<file path="config.mk">
export PLATFORM = ihp-sg13g2
export DESIGN_NAME = cm_arb_req_gen
export DESIGN_NICKNAME = d
export VERILOG_FILES = /design/src/rtl/cm_ahb_pkg.sv /design/src/rtl/cm_arb_req_buf.sv /design/src/rtl/cm_arb_req_gen.sv
export SDC_FILE = /design/constraint.sdc
export NUM_CORES = 1
export LEC_CHECK = 0
export ABC_AREA = 1
export CORE_ASPECT_RATIO = 1.5
export CORE_UTILIZATION = 60
export CTS_CLUSTER_DIAMETER = 50
export DETAILED_ROUTE_END_ITERATION = 8
export DONT_BUFFER_PORTS = 1
export GPL_ROUTABILITY_DRIVEN = 0
export HOLD_SLACK_MARGIN = 0.12
export PLACE_DENSITY = 0.79
export SLEW_MARGIN = 5
export SYNTH_ARGS = -nofsm -noshare
export SYNTH_HDL_FRONTEND = slang
export SYNTH_SLANG_ARGS = --single-unit
</file>
<file path="constraint.sdc">
create_clock -name HCLK -period 2.14 [get_ports HCLK]
set_clock_uncertainty 0.2 [all_clocks]
set_input_delay 0.107 -clock HCLK [delete_from_list [all_inputs] [get_ports HCLK]]
set_output_delay 0.107 -clock HCLK [all_outputs]
set_load 0.1 [all_outputs]
</file>
<file path="src/rtl/cm_ahb_pkg.sv">
// AHB-Lite encodings shared by the matrix input stages, plus the request
// generator's state type.
package cm_ahb_pkg;

  localparam logic [1:0] HTRANS_IDLE   = 2'b00;
  localparam logic [1:0] HTRANS_NONSEQ = 2'b10;

  localparam logic [2:0] HBURST_SINGLE = 3'b000;

  typedef enum logic [1:0] {
    ST_IDLE = 2'd0,
    ST_PEND = 2'd1,
    ST_DPH  = 2'd2
  } req_state_e;

endpackage

</file>
<file path="src/rtl/cm_arb_req_buf.sv">
// One-entry address-phase holding register with a valid flag; capture wins
// over clear, and reset discards whatever was held.
module cm_arb_req_buf #(
  parameter int WIDTH = 46
) (
  input  logic             clk,
  input  logic             rst,
  input  logic             capture,
  input  logic             clear,
  input  logic [WIDTH-1:0] d,
  output logic             valid,
  output logic [WIDTH-1:0] q
);

  logic             valid_q, valid_d;
  logic [WIDTH-1:0] data_q, data_d;

  always_comb begin
    valid_d = valid_q;
    data_d  = data_q;
    if (capture) begin
      valid_d = 1'b1;
      data_d  = d;
    end else if (clear) begin
      valid_d = 1'b0;
    end
  end

  always_ff @(posedge clk or posedge rst) begin
    if (rst) begin
      valid_q <= 1'b0;
      data_q  <= '0;
    end else begin
      valid_q <= valid_d;
      data_q  <= data_d;
    end
  end

  assign valid = valid_q;
  assign q     = data_q;

endmodule

</file>
<file path="src/rtl/cm_arb_req_gen.sv">
// Per-master input stage of the AHB-Lite matrix: raises req/pri towards the
// arbiter, parks one un-granted address phase and stalls the master until it goes.
module cm_arb_req_gen
  import cm_ahb_pkg::*;
#(
  parameter int ADDR_WIDTH = 32,
  parameter int PRI_WIDTH  = 1,
  parameter int AGE_WIDTH  = 4
) (
  input  logic                  HCLK,
  input  logic                  HRESET,
  input  logic                  HSEL_m,
  input  logic [1:0]            HTRANS_m,
  input  logic [ADDR_WIDTH-1:0] HADDR_m,
  input  logic                  HWRITE_m,
  input  logic [2:0]            HSIZE_m,
  input  logic [2:0]            HBURST_m,
  input  logic [3:0]            HPROT_m,
  input  logic                  HMASTLOCK_m,
  input  logic                  HREADY_m,
  output logic                  HREADYOUT_m,
  output logic                  HRESP_m,
  input  logic [PRI_WIDTH-1:0]  pri_cfg,
  output logic                  req,
  output logic [PRI_WIDTH-1:0]  pri,
  input  logic                  gnt,
  output logic [1:0]            o_trans,
  output logic [ADDR_WIDTH-1:0] o_addr,
  output logic                  o_write,
  output logic [2:0]            o_size,
  output logic [2:0]            o_burst,
  output logic [3:0]            o_prot,
  output logic                  o_lock,
  input  logic                  o_ready,
  input  logic                  o_resp
);

  localparam int AW = (AGE_WIDTH > 0) ? AGE_WIDTH : 1;
  localparam int PW = ADDR_WIDTH + 14;

  req_state_e      state_q, state_d;
  logic            hold_q, hold_d;
  logic [AW-1:0]   age_cnt_q, age_cnt_d;

  logic            v_now, accept, capture, buf_clear, buf_valid;
  logic [PW-1:0]   master_phase, buf_phase, fwd_phase;
  logic [1:0]      fwd_trans;
  logic [ADDR_WIDTH-1:0] fwd_addr;
  logic            fwd_write, fwd_lock;
  logic [2:0]      fwd_size, fwd_burst;
  logic [3:0]      fwd_prot;

  assign v_now  = HSEL_m & HTRANS_m[1] & HREADY_m;
  assign accept = gnt & o_ready;

  assign master_phase = {HTRANS_m, HADDR_m, HWRITE_m, HSIZE_m, HBURST_m, HPROT_m, HMASTLOCK_m};
  assign capture      = (state_q != ST_PEND) & v_now & ~accept;
  assign buf_clear    = (state_q == ST_PEND) & accept;

  cm_arb_req_buf #(.WIDTH(PW)) u_buf (
    .clk     (HCLK),
    .rst     (HRESET),
    .capture (capture),
    .clear   (buf_clear),
    .d       (master_phase),
    .valid   (buf_valid),
    .q       (buf_phase)
  );

  assign fwd_phase = buf_valid ? buf_phase : master_phase;
  assign {fwd_trans, fwd_addr, fwd_write, fwd_size, fwd_burst, fwd_prot, fwd_lock} = fwd_phase;

  always_comb begin
    state_d = state_q;
    case (state_q)
      ST_PEND: if (accept) state_d = ST_DPH;
      ST_DPH: begin
        if (v_now)        state_d = accept ? ST_DPH : ST_PEND;
        else if (o_ready) state_d = ST_IDLE;
      end
      default: if (v_now) state_d = accept ? ST_DPH : ST_PEND;
    endcase
  end

  // A new burst or locked beat takes priority over the unlocking condition.
  always_comb begin
    hold_d = hold_q;
    if (accept) begin
      if (fwd_trans != HTRANS_IDLE && (fwd_lock || fwd_burst != HBURST_SINGLE))
        hold_d = 1'b1;
      else if (!fwd_lock && (fwd_trans == HTRANS_IDLE || fwd_trans == HTRANS_NONSEQ))
        hold_d = 1'b0;
    end
  end

  always_comb begin
    age_cnt_d = age_cnt_q;
    if (state_q != ST_PEND || accept)
      age_cnt_d = '0;
    else if (AGE_WIDTH > 0 && !gnt && age_cnt_q != {AW{1'b1}})
      age_cnt_d = age_cnt_q + 1'b1;
  end

  always_ff @(posedge HCLK or posedge HRESET) begin
    if (HRESET) begin
      state_q   <= ST_IDLE;
      hold_q    <= 1'b0;
      age_cnt_q <= '0;
    end else begin
      state_q   <= state_d;
      hold_q    <= hold_d;
      age_cnt_q <= age_cnt_d;
    end
  end

  always_comb begin
    HREADYOUT_m = 1'b1;
    HRESP_m     = 1'b0;
    case (state_q)
      ST_PEND: HREADYOUT_m = 1'b0;
      ST_DPH: begin
        HREADYOUT_m = o_ready;
        HRESP_m     = o_resp;
      end
      default: ;
    endcase
  end

  // Master-side inputs may still be live during reset, so gate the arbiter view.
  assign req     = ~HRESET & (buf_valid | v_now | hold_q);
  assign pri     = (AGE_WIDTH > 0 && age_cnt_q == {AW{1'b1}}) ? {PRI_WIDTH{1'b1}} : pri_cfg;
  assign o_trans = (gnt & ~HRESET) ? fwd_trans : HTRANS_IDLE;
  assign o_addr  = fwd_addr;
  assign o_write = fwd_write;
  assign o_size  = fwd_size;
  assign o_burst = fwd_burst;
  assign o_prot  = fwd_prot;
  assign o_lock  = fwd_lock;

endmodule

</file>
**Word-level counts from Yosys, hierarchy flattened**

Index checks and enable logic that the tools add are counted.

- Bits in latches: 0
- Memories kept: 0
- Output and inout port bits: 50
- RAM bits: 0
- Bits in read-only memories: 0
- Input bits: 54
- Bits in registers: 54

- Shift operators: 0
- $lt $le $gt $ge: 0
- Bitwise operators: 12
- Div/mod/pow operators: 0
- Equal/unequal tests: 8
- Mux-type cells: 17
- Reduce and logical (&&, ||, !) cells: 17
- Add/subtract/negate cells: 1
- Multiply operators: 0

Operators with widths:

| cell | number |
|---|---|
| 2-to-1 mux 46 bit | 1 |
| 2-to-1 mux 2 bit | 6 |
| AND 1 bit | 8 |
| 2-to-1 mux 4 bit | 2 |
| nonzero test 2 bit | 4 |
| 2-to-1 mux 1 bit | 6 |
| nonzero test 3 bit | 2 |
| adder 4 x 1 -> 4 bit, second input constant | 1 |
| equality test 2 bit, second input constant | 2 |
| equality test 4 bit, second input constant | 1 |
| inequality test 4 bit, second input constant | 1 |
| case mux 2 bit (2 select lines) | 1 |
| logical AND 1 bit | 3 |
| logical OR 1 bit | 3 |
| inequality test 3 bit, second input constant | 1 |
| AND reduction 3 bit | 1 |
| equality test 2 x 1 -> 1 bit, second input constant | 1 |
| zero test 1 bit | 2 |
| zero test 2 bit | 1 |
| inequality test 2 x 1 -> 1 bit, second input constant | 1 |
| inequality test 2 bit, second input constant | 1 |
| inverter 1 bit | 2 |
| bitwise OR 1 bit | 2 |
| case mux 1 bit (2 select lines) | 1 |
| AND reduction 2 bit | 1 |

**Longest topological paths before layout**

Gate-level depths: netlist (run 1).

- Word-level depth: 6
- Depth in mapped cells: 8
- Depth with buffers taken out: 7

**Hierarchy**

A second synthesis (run 1) with hierarchy kept.

- Cell total of the unflattened synthesis: 337
- Area, all modules: 5744.4 um^2

Modules (own cells, without submodules):

| module | instances | area each (um^2) | seq. area each (um^2) | cells an instance |
|---|---|---|---|---|
| cm_arb_req_buf | 1 | 3871.9 | 2302.5 | 200 |
| cm_arb_req_gen | 1 | 1872.5 | 342.9 | 137 |

**Least setup slack after synthesis (run 1)**

No wires, ideal clock.

- Kind: input to output
- Start point: input HRESET
- End point: output o_trans[0]
- Stages: 2
- Slack: 351 ps
- Required time: 1833 ps
- Arrival time: 1482 ps
- Path through: inv_1 > and3_1

- Word-level cells in the longest chain between the ends: 3

RTL lines:

| item | line | source |
|---|---|---|
| start: declaration | cm_arb_req_gen.sv:11 | `input logic HRESET,` |
| inverter 1 bit | cm_arb_req_gen.sv:132 | `assign o_trans = (gnt & ~HRESET) ? fwd_trans : HTRANS_IDLE;` |
| AND 1 bit | cm_arb_req_gen.sv:132 |  |
| 2-to-1 mux 2 bit | cm_arb_req_gen.sv:132 |  |
| end: declaration | cm_arb_req_gen.sv:27 | `output logic [1:0] o_trans,` |

No other way between the ends.

**Final worst setup path (run 1)**

- Start point: input HTRANS_m[1]
- End point: register state_q[1]

- Word-level cells in the longest chain between the ends: 4
- Elaborated cells on any way between the ends: 7
- Classes of those cells: eq/ne: 1; mux: 2; bitwise: 2; reduce/logical: 2

RTL lines:

| item | line | source |
|---|---|---|
| start: declaration | cm_arb_req_gen.sv:13 | `input logic [1:0] HTRANS_m,` |
| AND 1 bit * (2 in series) | cm_arb_req_gen.sv:53 | `assign v_now = HSEL_m & HTRANS_m[1] & HREADY_m;` |
| inequality test 3 bit (no line) (tied with other cells) | n/a |  |
| AND reduction 3 bit (no line) or case mux 2 bit (2 select lines) (tied branches) | n/a |  |
| end signal: assignment | cm_arb_req_gen.sv:110 | `state_q <= state_d;` |
| end: declaration | cm_arb_req_gen.sv:41 | `req_state_e state_q, state_d;` |

Every way passes the cells marked *; elsewhere a longest branch is shown, timed or not.
A chain may end at the register's enable or synchronous reset.

==> impl_metrics.yaml, run 1 <==
run_status:
  status: "finished, final reports clean"
clock_tree:
  cts-root-buf: "buf_4"
  htreeDepth: 3
  post-cts-setup-buffers: 0
  clock_sinks: 54
  cts_buffer_depth: 2
  cts.reportedPaths.clkPinSlew_ps: 50
  cts_tree: "done"
  clock_latency_ps: 230
  cts-buffers-inserted: 9
global_route:
  grt_max_degree: 9
  grt_pass1_vias: 2969
  grt_pass1_wl_um: 20200
  use_metal4: 0.0147
  grt_busiest_layer: "Metal2"
  metal2_usage: 0.338
  grt_usage: 0.112
  grtUsagemetal3: 0.127
  overflow: 0
  grt_antenna_before_repair: 0
detailed_routing:
  dr_wl_metal3_um: 4560
  via_per_inst: 5.73
  first_pass_iters: 4
  drc: 0
  wl_per_cell_um: 24.1
  via_count: 3124
  drtIter0Drc: 243
  wl_um: 13100
  wl_metal4_um: 1100
  wl_metal2_um: 7460
  antenna_left: 0
worst_setup_path:
  path_class: "primary input to flop"
  endpoint_kind: "flop"
  start_kind: "primary input"
  required_ps: 2060
  crit_arrival_ps: 1970
  critical_path.max_fanout: 3
layout:
  drive_gt1_frac: 0.0312
  layout_common_cells: "nand2_1, dlygate4sd3_1, o21ai_1"
  fin_area_um2: 7330
  nets: 599
  fillers: 247
  areaGrowthSynthToFinish_pct: 40.8
  mostFrequentLayoutCell: "nand2_1"
  final_core_util: 0.887
  diodes: 0
timing:
  rsz0062_at_grt: "no"
  drv_fanout: 0
  final-setup-viol-count: 0
  slew_headroom: 0.768
  setup_slack_ps: 85.5
  finalMaxSlewViolations: 0
  tns_ps: 0
  fin_crit_ps: 2050
  finalHoldViolCount: 0
  max_freq_mhz: 487
  period_share: 0.960
  worst_slew_pin_slew_ps: 582
synth:
  ys_seq_area_frac: 0.508
  synth_cells: 368
  synth.ff_latch_count: 54
  synth_area_um2: 5210
  yosys_warnings: 1
  syn-mean-instance-area_um2: 14.1
  ys_types: 15
  syn-num-nets: 422
die:
  fp.dieW_um: 111
  core.rowCount: 29
  dieArea_um2: 16600
  initial_core_util: 0.630
  io_pins: 104
  chipHeight_um: 149
  tap_cells: 0
  coreArea_um2: 8260
place:
  post_dp_cell_area_um2: 5520
  hpwlAfterDp_um: 7720
  io_buffers: 0
  dp_slack_ps: 608
pwr:
  power_density_nw_per_um2: 748
  ir_worst_vdd_mv: 10.2
  total_power_w: 0.00549
  p_leak_nw: 132
hold_path:
  min_path_type: "flop to flop"
run:
  cap_violations: 0
## flip-flops by register name (all words and copies together) (netlist names)
| signal | cells |
|---|---|
| age_cnt_q | 4 |
| hold_q | 1 |
| state_q | 2 |
| u_buf.valid | 1 |
| u_buf.q | 46 |
## area by class of cell
type                       instances  area [um^2]  area share
clock inverter                     2         10.9     0.00149
multi-input combinational        237         1950       0.266
inverter                          57          314      0.0428
timing repair buffer             186         2280       0.311
clock buffer                       9          131      0.0178
sequential                        54         2650       0.361
## cells in the mapped netlist
master	count	area, um^2
o21ai_1	93	844
buf_2	12	109
nor2_1	9	65.3
inv_1	55	299
a21oi_1	6	54.4
buf_8	8	189
nand2_2	2	21.8
and3_1	2	25.4
nand2b_1	4	36.3
nor2b_1	2	18.1
nor2_2	2	21.8
inv_2	2	14.5
nand2_1	110	798
nand3_1	7	63.5
dfrbpq_1	54	2650
## repair_timing
action	CTS	global route
setup endpoints to repair	0	1
hold buffers	101	1
resized for setup	0	1
endpoints found under the hold margin	56	1
## report_power, final
part,internal (W),switching [W]
logic,0.000842,0.00225
registers,0.00188,0.000144
clock network,0.000158,0.000214
total,0.00288,0.00261
## layer usage
layer | part of all wire | vias to the layer above
Metal5 | 0 | -
Metal4 | 0.084 | 0
Metal3 | 0.35 | 142
Metal2 | 0.57 | 1425
Metal1 | - | 1557
## final timing paths
kind	startpoint	end	slack (ps)	depth (start not counted)
max	HTRANS_m[1]	state_q[1]$_DFFE_PP0P_	90	10
min	u_buf.q[45]$_DFFE_PP0P_	u_buf.q[45]$_DFFE_PP0P_	110	1
max reg2reg	state_q[0]$_DFFE_PP0P_	u_buf.q[6]$_DFFE_PP0P_	330	10
min reg2reg	u_buf.q[45]$_DFFE_PP0P_	u_buf.q[45]$_DFFE_PP0P_	110	1
max in group asynchronous	HRESET	u_buf.q[28]$_DFFE_PP0P_	720	5
min in group asynchronous	HRESET	u_buf.q[37]$_DFFE_PP0P_	320	2
## per-stage QoR
step / hold slack (ps) / instances
3_3_place_gp: 25.7 / 432
6_report: 110 / 545
2_1_floorplan: 17.3 / 368
5_1_grt: 135 / 545
3_5_place_dp: 31.0 / 432
4_1_cts: 12.5 / 544
## cells by family (layout without fill, tap and decap cells)
group                  after synthesis  after routing  synth area share
AO/OA/AOI/OAI                       99             99             0.173
AND/OR/NAND/NOR                    138            138             0.202
flip-flops                          54             54             0.508
buffers and inverters               77            254             0.117
## worst max-delay path, cell delays in order
cell           delay [ps]
dlygate4sd3_1         380
nand2_1                80
nor2b_2                70
dlygate4sd3_1         390
nor2_1                 40
nor2_1                 60
nand3_1                60
dlygate4sd3_1         390
nand2_1                30
dlygate4sd3_1         360
No activity file was read; power rests on OpenSTA's default activity.
==> run 2: changes to the inputs <==
PLACE_DENSITY = 0.85   (was 0.79)
REMOVE_ABC_BUFFERS = 1   (was unset)
==> run 2 against run 1 <==
  * Sequential share of layout area grew 0.090 points
  * Largest cell class unchanged
  * Wire length grew 1.4%
  * Critical path type unchanged
  * Via count up 0.22%
==> impl_metrics.yaml, run 2 (same netlist as run 1, synthesis figures left out) <==
run_status:
  status: "finished, final reports clean"
worst_setup_path:
  critPathTopFamily: "buffers and inverters"
  worst_path_max_delay_cell: "dlygate4sd3_1"
  critical_path.max_fanout: 8
  path_buf_inv: 6
  endpoint_kind: "flop"
  cpPeakStageDelay_ps: 400
  start_kind: "primary input"
  required_ps: 2050
  crit_chain: "dlygate4sd3_1, nand2_2, inv_2, nor2_2, nand2_2, buf_2, buf_1, buf_1, nand2_1, o21ai_1, dlygate4sd3_1"
  crit_arrival_ps: 1800
  path_class: "primary input to flop"
place:
  post_dp_cell_area_um2: 5550
  hpwlAfterDp_um: 7970
  io_buffers: 0
  dp.cells: 434
global_route:
  grt_pass1_vias: 3027
  grt_usage: 0.115
  overflow: 0
  grt_pass1_wl_um: 21000
  grt_max_degree: 9
  grt_antenna_before_repair: 0
layout:
  diodes: 0
  largest_reg_flops: 46
  areaGrowthSynthToFinish_pct: 40.5
  final_cell_count_no_fill: 544
  drive_gt1_frac: 0.0478
  layout_common_cells: "nand2_1, dlygate4sd3_1, o21ai_1"
  mostFrequentLayoutCell: "nand2_1"
  fin_area_um2: 7310
  nets: 598
timing:
  slew_headroom: 0.768
  finalMaxSlewViolations: 0
  period_share: 0.886
  drv_fanout: 0
  finalHoldViolCount: 0
  max_freq_mhz: 527
  fin_crit_ps: 1900
  rsz0062_at_grt: "no"
  final-setup-viol-count: 0
  worst_slew_pin_slew_ps: 582
detailed_routing:
  drtIter0Drc: 277
  drc: 0
  wl_um: 13300
  via_count: 3131
  via_per_inst: 5.76
  antenna_left: 0
  wl_per_cell_um: 24.5
  first_pass_iters: 4
clock_tree:
  cts-buffers-inserted: 9
  cts_buffer_depth: 2
  htreeDepth: 3
  clock_sinks: 54
  clock_latency_ps: 220
  cts.reportedPaths.clkPinSlew_ps: 50
  cts_tree: "done"
  cts-root-buf: "buf_4"
die:
  initial_core_util: 0.630
  chipHeight_um: 149
  io_pins: 104
  tap_cells: 0
  fp.dieW_um: 111
  core.rowCount: 29
  coreArea_um2: 8260
  dieArea_um2: 16600
pwr:
  p_seq_frac: 0.370
  pwr-share-comb: 0.563
  power.net_switching_w: 0.00261
  ir_worst_vdd_mv: 8.50
  clkPwrFrac: 0.067
  swShare: 0.476
  total_power_w: 0.00549
  p_leak_nw: 135
  power_density_nw_per_um2: 751
  power.internal_w: 0.00288
run:
  cap_violations: 0
hold_path:
  min_path_type: "flop to flop"
==> run 2: routing by layer <==
metal   GRT usage  wire length, um  up-vias
Metal4     0.0144             1010        0
Metal1          -                -     1544
Metal3      0.124             4280      150
Metal2      0.355             8010     1437
Metal5          0                0        -
==> run 2: power groups by stage <==
stage          Combinational (W)  Sequential (W)  Clock [W]
6_report                 0.00309         0.00203   0.000368
5_1_grt                  0.00326         0.00205   0.000403
4_1_cts                  0.00301         0.00202   0.000360
3_5_place_dp             0.00256         0.00203          0
3_3_place_gp             0.00253         0.00202          0
2_1_floorplan            0.00212         0.00208          0
==> run 2: final timing paths <==
path	cells after the start	start	slack (ps)	endpoint
setup / recovery	11	gnt	240	u_buf.q[9]$_DFFE_PP0P_
hold / removal	2	u_buf.q[2]$_DFFE_PP0P_	120	u_buf.q[2]$_DFFE_PP0P_
setup reg to reg	10	state_q[0]$_DFFE_PP0P_	300	u_buf.q[9]$_DFFE_PP0P_
hold reg to reg	2	u_buf.q[2]$_DFFE_PP0P_	120	u_buf.q[2]$_DFFE_PP0P_
max in group asynchronous	4	HRESET	880	u_buf.q[13]$_DFFE_PP0P_
min in group asynchronous	2	HRESET	330	u_buf.valid$_DFFE_PP0P_
==> run 2: through the flow <==
step                hold WS (ps)  worst slack, ps   util  TNS, ps
finish                       119              244  0.885        0
global placement            20.9              662  0.672        0
CTS                          120             96.8  0.886        0
global route                 155              141  0.885        0
detailed placement          23.7              612  0.672        0
floorplan                   17.3             -378      -    -2030
==> run 2: what timing repair did <==
item                                    in CTS  in global routing
setup buffers                                0                  0
hold endpoints to repair                    57                  0
hold buffers                               100                  0
endpoints found under the setup margin       0                  1
gates resized for setup                      0                  3
==> run 2: worst min-delay path, cell delays in order, from the launching register on <==
cell and delay (ps):
dfrbpq_1 190, nand2_1 40, o21ai_1 50
==> run 2: final cells by class <==
type                            instances  area [um^2]
Timing Repair Buffer                  185         2260
Inverter                               57          314
Sequential cell                        54         2650
Multi-Input combinational cell        237         1960
Fill cell                             241          949
Clock buffer                            9          131
Clock inverter                          2         10.9
